<file path="config.mk">
export PLATFORM = asap7
export DESIGN_NAME = tff_count_sequencer
export DESIGN_NICKNAME = d
export VERILOG_FILES = /design/src/rtl/tff_count_sequencer.sv
export SDC_FILE = /design/constraint.sdc
export NUM_CORES = 1
export LEC_CHECK = 0
export ABC_AREA = 1
export BUFFER_PORTS_ARGS = -buffer_cell BUFx4_ASAP7_75t_R
export CAP_MARGIN = 20
export CORE_MARGIN = 1.5
export CORE_UTILIZATION = 23
export CORNER = BC
export CTS_BUF_LIST = BUFx2_ASAP7_75t_R
export DETAILED_ROUTE_END_ITERATION = 12
export SYNTH_ARGS = -nofsm -noshare
export SYNTH_HDL_FRONTEND = slang
export SYNTH_SLANG_ARGS = --single-unit
</file>
<file path="constraint.sdc">
# times in ps, capacitances in fF
create_clock -name i_cp -period 260 [get_ports i_cp]
set_input_delay 26 -clock i_cp [delete_from_list [all_inputs] [get_ports i_cp]]
set_output_delay 26 -clock i_cp [all_outputs]
set_load 10 [all_outputs]
</file>
<file path="src/rtl/tff_count_sequencer.sv">
// Sequencer for an external bank of T flip-flops: clears the bank, then drives its T inputs
// so the bank counts up or down to a captured target, reporting completion and step count.
module tff_count_sequencer #(
    parameter int unsigned WIDTH = 4
) (
    input  logic             i_cp,
    input  logic             i_rst,
    input  logic             i_start,
    input  logic             i_dir,
    input  logic [WIDTH-1:0] i_target,
    input  logic             i_abort,
    input  logic [WIDTH-1:0] i_ff_q,
    output logic [WIDTH-1:0] o_ff_t,
    output logic             o_ff_n_rst,
    output logic             o_busy,
    output logic             o_done,
    output logic [WIDTH:0]   o_steps
);

    typedef enum logic [1:0] {
        StIdle  = 2'd0,
        StClear = 2'd1,
        StRun   = 2'd2,
        StDone  = 2'd3
    } state_e;

    state_e           r_state;
    logic             r_dir;
    logic [WIDTH-1:0] r_target;
    logic [WIDTH:0]   r_steps;
    logic             r_busy;
    logic             r_done;

    logic             w_match;
    logic [WIDTH-1:0] w_t_up;
    logic [WIDTH-1:0] w_t_down;

    assign w_match = (i_ff_q == r_target);

    // Toggle enables: bit i flips when all lower bits are 1 (up) or all 0 (down).
    always_comb begin
        w_t_up      = '0;
        w_t_down    = '0;
        w_t_up[0]   = 1'b1;
        w_t_down[0] = 1'b1;
        for (int i = 1; i < int'(WIDTH); i++) begin
            w_t_up[i]   = w_t_up[i-1] & i_ff_q[i-1];
            w_t_down[i] = w_t_down[i-1] & ~i_ff_q[i-1];
        end
    end

    always_comb begin
        o_ff_t = '0;
        if (r_state == StRun && !i_rst && !i_abort && !w_match) begin
            o_ff_t = r_dir ? w_t_up : w_t_down;
        end
    end

    // Clear follows rst combinationally so the bank clears on the same edge as this block.
    assign o_ff_n_rst = ~(i_rst || (r_state == StClear));
    assign o_busy     = r_busy;
    assign o_done     = r_done;
    assign o_steps    = r_steps;

    always_ff @(posedge i_cp) begin
        if (i_rst) begin
            r_state  <= StIdle;
            r_dir    <= 1'b0;
            r_target <= '0;
            r_steps  <= '0;
            r_busy   <= 1'b0;
            r_done   <= 1'b0;
        end else begin
            r_done <= 1'b0;
            unique case (r_state)
                StIdle: begin
                    if (i_start) begin
                        r_dir    <= i_dir;
                        r_target <= i_target;
                        r_steps  <= '0;
                        r_busy   <= 1'b1;
                        r_state  <= StClear;
                    end
                end
                StClear: begin
                    if (i_abort) begin
                        r_busy  <= 1'b0;
                        r_state <= StIdle;
                    end else begin
                        r_state <= StRun;
                    end
                end
                StRun: begin
                    if (i_abort) begin
                        r_busy  <= 1'b0;
                        r_state <= StIdle;
                    end else if (w_match) begin
                        r_busy  <= 1'b0;
                        r_done  <= 1'b1;
                        r_state <= StDone;
                    end else begin
                        r_steps <= r_steps + (WIDTH+1)'(1);
                    end
                end
                StDone: begin
                    r_state <= StIdle;
                end
                default: begin
                    r_busy  <= 1'b0;
                    r_state <= StIdle;
                end
            endcase
        end
    end

endmodule

</file>
* Word-level counts from Yosys, hierarchy flattened *
Cells that the tools add are included.

cells by class
  bitwise gates (word level) = 9
  multiplexer cells = 17
  reduce and logical (&&, ||, !) cells = 15
  equal/unequal tests = 9
  add/subtract/negate cells = 1

operators by type and width
  cell                                           count
  two-way mux 5 bit                              3
  case mux 5 bit (2 select lines)                1
  two-way mux 2 bit                              4
  two-way mux 4 bit                              2
  inequality test 2 bit, second input constant   4
  case mux 2 bit (4 select lines)                1
  AND reduction 4 bit                            2
  adder 5 x 1 -> 5 bit, second input constant    1
  two-way mux 1 bit                              5
  NOT 1 bit                                      5
  bitwise AND 1 bit                              4
  == test 2 bit, second input constant           2
  == test 4 bit                                  1
  AND reduction 2 bit                            2
  logical AND 1 bit                              3
  logical NOT 1 bit                              3
  inequality test 3 bit, second input constant   1
  case mux 1 bit (3 select lines)                1
  nonzero test 3 bit                             1
  OR reduction 3 bit                             1
  == test 2 x 1 -> 1 bit, second input constant  1
  logical NOT 2 bit                              1
  nonzero test 2 bit                             1
  logical OR 1 bit                               1

storage, ports and cells
  output and inout port bits = 12
  word-level logic and storage cells = 57
  flip-flop bits (word level) = 14
  bits of input ports = 13

* Depth between registers and ports, before layout *
Gate-level depths: netlist (run 1).

  depth after elaboration = 5
  mapped depth = 6
  mapped depth without buffers = 6

* Worst setup path before layout (run 1) *
Ideal clock, no wire load.

  kind = register -> output
  from = register r_state[1]
  to = output o_ff_t[3]
  stages on the path, launching flop included = 6
  arrival = 193.4 ps
  path slack = 40.6 ps
  cells stage by stage = DFFHQNx1 INVx1 AND3x4 OAI21x1 NOR2x2 AND3x2

between the ends
  word-level cells in the longest chain between the ends = 5

ends and longest elaborated chain
  item                            RTL line  text
  start: declaration              27        state_e r_state;
  start signal: assignment        67        r_state <= StIdle;
  start signal: assignment        82        r_state <= StClear;
  start signal: assignment        88        r_state <= StIdle;
  == test 2 bit                   54        if (r_state == StRun && !i_rst && !i_abort && !w_match) begin
  logical AND 1 bit (3 in a row)  54
  two-way mux 4 bit               54
  end: declaration                13        output logic [WIDTH-1:0] o_ff_t,

Every way passes these cells.

* Final worst setup path (run 1) *
Ends and elaborated chain as after synthesis.

==> impl_metrics.ini, run 1 <==
[outcome]
status = finished clean

[cts]
cts_setup_buffers = 0
cts_buffers = 3
total_of_cells_resized_after_clock_tree_synthesis = 0
clk-insertion-delay-late_ps = 32
cts_tree = done
clkTransAtPathRegs_ps = 19
cts.root.buffer_cell = BUFx2
post_cts_hold_buffer_count = 0
clock_path_buffers = 2
cts_max_level = 1
cts_sinks = 14

[critical_path]
path_type_of_the_worst_setup_path = flip-flop to output pin
cp.required_ps = 234
crit_path_cell_trace = INVx1, AND3x4, OAI21x1, NOR2x2, AND3x2, BUFx4
r2r_setup_slk_ps = 69
cp-start-kind = flip-flop
cpPeakStageDelay_ps = 51
critical-path-slowest-cell = DFFHQNx1
setup.worst_path.end_class = output pin
worst_ep_arrival_time_ps = 195
path_max_fanout = 5
crit-reg2reg-capture = o_steps[1]$_SDFFE_PP0P_
timing.rr.start = r_state[1]$_SDFFE_PP0P_
timing.reg2reg.worst_path_depth = 5

[drt]
dr.pass1.iters = 2
detail_route.wirelength_um = 247
drt_iter0_markers = 13
wl_per_cell_um = 1.342
via_count = 928
post-route-drc-count = 0
viasPerCell = 5.043
detail-route-antenna-nets = 0

[global_route]
groute.usage.overall_pct = 2.865
remaining_overflow_grt = 0
grt_max_degree = 17
grt_pass1_wl_um = 411
first_global_vias = 972

[power_and_ir_drop]
power_density_mw_per_mm2 = 11380
irDropWorstVdd_uv = 1994
power_leakage_nw = 10.44

[min_path]
min_from = i_abort
timing.hold.worst_path_depth = 2
min_to = r_state[1]$_SDFFE_PP0P_
holdCritPathClass = input pin to flip-flop

[yosys]
post_synth_inst_count = 103
synth.most_common_cell = INVx1
post-synth-top-area-fraction_pct = 31.78
synth_top_cell_by_area = DFFHQNx1
post_synth_main_area_contributors = DFFHQNx1, AOI21x1, OA21x2, NAND2x1, INVx1
synth_commonest_cells = INVx1, DFFHQNx1, AOI21x1, OA21x2, NAND2x1
synth.yosys.warnings = 1
avgSynthCellArea_um2 = 0.1247
ys.flop_type = DFFHQNx1
synth.ff_latch_count = 14
mappedNetlistArea_um2 = 12.85
synth-async-reset-ratio_pct = 0
synth_nets = 116
yosysSeqAreaShare_pct = 31.78
unique_cell_type_count_in_the_yosys_netlist = 22

[timing]
clock_skew_ps = 2.333
final-setup-viol-count = 0
maxSlewViolCount = 0
fmax_mhz = 4518
worst_slew_pin_slew_ps = 119.4
finalWorstPathRequiredPeriod_ps = 221.3
final.period_utilization_pct = 85.13
totalNegativeSetupSlack_ps = 0
slew-limit-headroom_pct = 62.70
finalHoldViolations = 0
rsz0062_at_grt = no

[cells_and_area]
insertedDiodeCount = 0
fin_area_um2 = 17.09
flow.area_growth_from_synthesis_pct = 33.03
layout.nets = 144
drive_above_1_share_pct = 41.54

[floorplan]
floorplan.initialDensity_pct = 23.64
design.die.area_um2 = 109.7
floorplan.die.height_um = 10.47
design.portCount = 25
fp-row-count = 27
floorplan.core_area_um2 = 54.33
floorplan.die.width_um = 10.47

[placed_design]
buffer_ports.inserted = 24
detailed_place_hpwl_um = 211.1
detailed_place.area_um2 = 16.81
place.gp.congestion = 0.4733

[job]
max_cap_viol_count = 0
[layout make-up]
type                            instances  area [um2]
Fill cell                             261       37.24
Multi-Input combinational cell         71       7.917
Sequential cell                        14       4.082
Timing Repair Buffer                   25       2.537
Tap cell                               54       1.575
Inverter                               16      0.6998
Clock buffer                            3      0.2187
Clock inverter                          1     0.05832
[critical path, delay by kind of cell (launching register included)]
family,cells,cell delay (ps)
buf+inv,2,40
flops,1,51
simple gates,3,57
compound gates,1,13
[power by group]
part           internal (mW)  switching [mW]  total [mW]
clock network         0.0169          0.0282      0.0451
registers             0.0875         0.00434      0.0918
logic                 0.0266          0.0310      0.0577
[flip-flops by register name, summed over array words and instances (netlist names)]
| register | count |
|---|---|
| r_dir | 1 |
| r_state | 2 |
| o_busy | 1 |
| o_steps | 5 |
| r_target | 4 |
| o_done | 1 |
[worst max path at each step]
stage / start / endpoint / slack (ps) / depth (start not counted)
5_1_grt: r_state[1]$_SDFFE_PP0P_ / o_ff_t[3] / 32 / 6
6_report: r_state[1]$_SDFFE_PP0P_ / o_ff_t[3] / 39 / 6
3_5_place_dp: r_state[1]$_SDFFE_PP0P_ / o_steps[1]$_SDFFE_PP0P_ / 68 / 5
2_1_floorplan: r_state[1]$_SDFFE_PP0P_ / o_ff_t[3] / 41 / 5
3_3_place_gp: r_state[1]$_SDFFE_PP0P_ / o_steps[1]$_SDFFE_PP0P_ / 73 / 5
4_1_cts: r_state[1]$_SDFFE_PP0P_ / o_ff_t[3] / 38 / 6
[logic make-up after synthesis]
| kind of cell | synth area share, % |
|---|---|
| AND/OR/NAND/NOR | 28.26 |
| AO/OA/AOI/OAI | 27.13 |
| buffers and inverters | 6.583 |
| flip-flops | 31.78 |
| XOR/XNOR | 6.243 |
[stage by stage]
stage	setup WS [ps]	utilization (%)	power (mW)	hold WS [ps]	std cells
global route	32.45	31.45	0.2005	2.765	184
detailed placement	68.24	30.94	0.1530	38.94	180
global placement	72.70	30.94	0.1522	39.38	180
floorplan	40.60	-	0.1394	21.26	103
CTS	38.14	31.45	0.1962	2.517	184
finish	38.67	31.45	0.1945	3.535	184
[placed cells by master, fill, tap and decap left out, types with 4 or more instances in the layout]
master,synthesis,layout
BUFx4,0,24
INVx1,16,16
DFFHQNx1,14,14
AOI21x1,11,11
OA21x2,10,10
NAND2x1,9,9
NOR2x1,7,7
AO21x1,6,6
XOR2x2,4,4
AND2x2,4,4
NAND3x1,4,4
[metal layers]
metal	vias to the layer above	routed length, um	track usage, %	part of all wire (%)
M4	17	13	0.6207	5.3
M1	388	-	-	-
M3	47	124	5.889	50
M7	-	0	0	0
M6	0	0	0	0
M5	0	15	1.813	6.1
M2	476	94	5.609	38
Power figures use the tool's default switching activity.
==> run 2: changes to the inputs <==
Clock period 260 ps to 269 ps, I/O delays scaled along.
==> impl_metrics.ini, run 2 (same netlist as run 1, synthesis figures left out) <==
[cells_and_area]
mostFrequentLayoutCell = BUFx4
flow.area_growth_from_synthesis_pct = 32.58
insertedDiodeCount = 0
layout_common_cells = BUFx4, INVx1, DFFHQNx1
largest_register_ffs = 5
fin_area_um2 = 17.03
drive_above_1_share_pct = 41.09
layout.nets = 144

[critical_path]
worst_ep_arrival_time_ps = 193
crit-reg2reg-capture = o_steps[1]$_SDFFE_PP0P_
cp-start-kind = flip-flop
setup.worst_path.end_class = output pin
path_type_of_the_worst_setup_path = flip-flop to output pin
r2r_setup_slk_ps = 79
timing.reg2reg.worst_path_depth = 5
timing.rr.start = r_state[1]$_SDFFE_PP0P_
cp.required_ps = 242
path_max_fanout = 5

[min_path]
holdCritPathClass = input pin to flip-flop
min_to = r_state[1]$_SDFFE_PP0P_
min_from = i_abort
timing.hold.worst_path_depth = 2

[cts]
clock_path_buffers = 2
total_of_cells_resized_after_clock_tree_synthesis = 0
cts_setup_buffers = 0
cts_tree = done
clk-insertion-delay-late_ps = 30
cts_buffers = 3
post_cts_hold_buffer_count = 0
cts.root.buffer_cell = BUFx2
clkTransAtPathRegs_ps = 17
cts_sinks = 14
cts_max_level = 1

[drt]
post-route-drc-count = 0
wl_per_cell_um = 1.350
m4RoutedLength_um = 12
drt_iter0_markers = 12
detail-route-antenna-nets = 0
detail_route.wirelength_um = 247
viasPerCell = 4.940
dr.pass1.iters = 2
routed.top_layer = M5
via_count = 904
m2_length_um = 93
detailroute.wirelength.m3_um = 128

[power_and_ir_drop]
irDropWorstVdd_uv = 2341
p_total_mw = 0.1834
power_leakage_nw = 10.40
power_density_mw_per_mm2 = 10770

[timing]
fmax_mhz = 4543
final.period_utilization_pct = 81.83
slew-limit-headroom_pct = 62.34
finalWorstPathRequiredPeriod_ps = 220.1
final-setup-viol-count = 0
totalNegativeSetupSlack_ps = 0
setup_ws_ps = 48.87
worst_slew_pin_slew_ps = 120.5
rsz0062_at_grt = no
clock_skew_ps = 1.817
maxSlewViolCount = 0
finalHoldViolations = 0

[floorplan]
design.die.area_um2 = 109.7
floorplan.core_area_um2 = 54.33
fp-row-count = 27
design.portCount = 25
floorplan.initialDensity_pct = 23.64
floorplan.die.height_um = 10.47
floorplan.die.width_um = 10.47

[placed_design]
detailedPlace.worstSlack_ps = 79.56
place.gp.congestion = 0.4734
detailed_place_hpwl_um = 217.8
detailed_place.area_um2 = 16.81
buffer_ports.inserted = 24

[outcome]
status = finished clean

[global_route]
remaining_overflow_grt = 0
groute.usage.overall_pct = 2.871
grt_max_degree = 17
grt_pass1_wl_um = 405
first_global_vias = 929

[job]
max_cap_viol_count = 0
==> run 2: metal layers <==
| metal | up-vias | global-route usage (%) |
|---|---|---|
| M1 | 387 | - |
| M2 | 457 | 5.416 |
| M3 | 41 | 6.057 |
| M4 | 19 | 1.022 |
| M5 | 0 | 1.435 |
| M6 | 0 | 0 |
| M7 | - | 0 |
==> run 2: worst max path at each step <==
stage                       startpoint                       to  slack (ps)
2_1_floorplan  r_state[1]$_SDFFE_PP0P_                o_ff_t[3]          49
4_1_cts        r_state[1]$_SDFFE_PP0P_                o_ff_t[3]          48
6_report       r_state[1]$_SDFFE_PP0P_                o_ff_t[3]          49
3_5_place_dp   r_state[1]$_SDFFE_PP0P_  o_steps[1]$_SDFFE_PP0P_          80
3_3_place_gp   r_state[1]$_SDFFE_PP0P_  o_steps[1]$_SDFFE_PP0P_          83
5_1_grt        r_state[1]$_SDFFE_PP0P_                o_ff_t[3]          41
==> run 2: cell type report <==
type | count | area (um2)
repair buffers | 25 | 2.537
well taps | 54 | 1.575
multi-input cells | 71 | 7.917
flip-flops and latches | 14 | 4.082
clock buffers | 3 | 0.2187
inverters | 16 | 0.6998
fillers | 263 | 37.30
==> run 2: power by group <==
| group | internal (mW) | leakage, nW | switching, mW |
|---|---|---|---|
| clock | 0.0152 | 0.130 | 0.0236 |
| combinational | 0.0258 | 7.99 | 0.0299 |
| sequential | 0.0847 | 2.28 | 0.00424 |
==> run 2: per-stage QoR <==
step	utilization [%]	std cells	hold WS [ps]
finish	31.35	183	5.644
global route	31.35	183	4.524
CTS	31.35	183	5.256
detailed placement	30.94	180	39.88
global placement	30.94	180	40.17
floorplan	-	103	22.16
==> run 2: critical path, stage by stage, from the launching register on <==
cell and delay [ps]:
DFFHQNx1 49, INVx1 16, AND3x4 23, OAI21x1 13, NOR2x2 13, AND3x2 22, BUFx4 24
==> run 3: changes to the inputs <==
Clock period 269 ps to 210 ps, I/O delays scaled along.
==> impl_metrics.ini, run 3 (same netlist as run 1, synthesis figures left out) <==
[cells_and_area]
seq_area_um2 = 4.082
layout.nets = 149
insertedDiodeCount = 0
layout_common_cells = BUFx4, INVx1, DFFHQNx1
drive_above_1_share_pct = 43.28
final_util_pct = 32.18
multi_input_comb_area_um2 = 7.917
largest_register_ffs = 5
flow.area_growth_from_synthesis_pct = 36.09
num-fill-cells = 266
fin_area_um2 = 17.48
mostFrequentLayoutCell = BUFx4

[timing]
slew-limit-headroom_pct = 80.82
worst_slew_pin_slew_ps = 61.37
fmax_mhz = 4915
final-setup-viol-count = 0
rsz0062_at_grt = no
finalWorstPathRequiredPeriod_ps = 203.5
clock_skew_ps = 1.690
whs_ps = 8.152
finalHoldViolations = 0
setup_ws_ps = 6.526
final.period_utilization_pct = 96.89
maxSlewViolCount = 0
totalNegativeSetupSlack_ps = 0

[critical_path]
setup.worst_path.end_class = output pin
path_max_fanout = 4
cp.required_ps = 189
cp-start-kind = flip-flop
worst_ep_arrival_time_ps = 182
path_type_of_the_worst_setup_path = flip-flop to output pin

[floorplan]
floorplan.core_area_um2 = 54.33
floorplan.initialDensity_pct = 23.64
design.die.area_um2 = 109.7
fp-row-count = 27
design.portCount = 25
floorplan.die.width_um = 10.47
floorplan.die.height_um = 10.47

[global_route]
groute.usage.overall_pct = 2.999
remaining_overflow_grt = 0
grt_max_degree = 14
first_global_vias = 940
grt_pass1_wl_um = 419

[cts]
clock_path_buffers = 2
clkTransAtPathRegs_ps = 19
cts_tree = done
cts_sinks = 14
cts_buffers = 3
cts.root.buffer_cell = BUFx2
clk-insertion-delay-late_ps = 31
cts_max_level = 1

[drt]
via_count = 926
detail_route.wirelength_um = 255
detail-route-antenna-nets = 0
drt_iter0_markers = 8
viasPerCell = 4.926
dr.pass1.iters = 2
wl_per_cell_um = 1.356
post-route-drc-count = 0

[placed_design]
detailed_place_hpwl_um = 215
buffer_ports.inserted = 24
place.gp.congestion = 0.4846
detailedPlace.worstSlack_ps = 33.74
detailed_place.area_um2 = 16.90

[outcome]
status = finished clean

[job]
max_cap_viol_count = 0

[min_path]
holdCritPathClass = input pin to flip-flop

[power_and_ir_drop]
irDropWorstVdd_uv = 1946
power_leakage_nw = 10.93
power_density_mw_per_mm2 = 13820
[run 3: metrics by stage]
step                      instances  total power, mW
after floorplan                 103           0.1726
after global routing            188           0.2491
after CTS                       186           0.2405
final                           188           0.2417
after detailed placement        181           0.1906
after global placement          181           0.1898
[run 3: area by class of cell]
type                       instances  share of cell area, %
clock buffer                       3                  1.251
sequential                        14                  23.35
tap                               54                  9.008
multi-input combinational         71                  45.29
timing repair buffer              30                  17.10
inverter                          16                  4.003
[run 3: repair_timing]
action,4_1_cts,5_1_grt
setup buffers,1,2
pin swaps,0,0
hold buffers,1,0
cloned,0,0
hold endpoints to repair,1,0
resized for setup,0,2
endpoints found under the setup margin,1,3
[run 3: worst max-delay path: stages, from the launching register on]
cell and delay, ps:
DFFHQNx1 44, XOR2x2 28, NAND2x1 9, OAI21x1 15, NOR2x2 14, OA21x2 15, BUFx4 24
[run 3: metal layers]
metal  up-vias  track usage [%]  routed length [um]
M7           -                0                   0
M6           0                0                   0
M5           0            1.322                   8
M4          17           0.9858                  14
M3          35            6.534                 139
M2         477            5.643                  94
M1         397                -                   -
[run 3: worst paths after layout]
path	cells after the start	from	slack, ps	to
setup / recovery	6	r_target[3]$_SDFFE_PP0P_	7	o_ff_t[1]
hold / removal	2	i_target[2]	8	r_target[2]$_SDFFE_PP0P_
setup reg to reg	6	r_state[1]$_SDFFE_PP0P_	35	r_target[3]$_SDFFE_PP0P_
hold reg to reg	3	o_busy$_SDFFE_PP0P_	43	o_busy$_SDFFE_PP0P_
[run 3: where the power goes]
group	switching, mW	internal (mW)
logic	0.0404	0.0362
registers	0.00465	0.108
clock network	0.0326	0.0195
total	0.0776	0.164
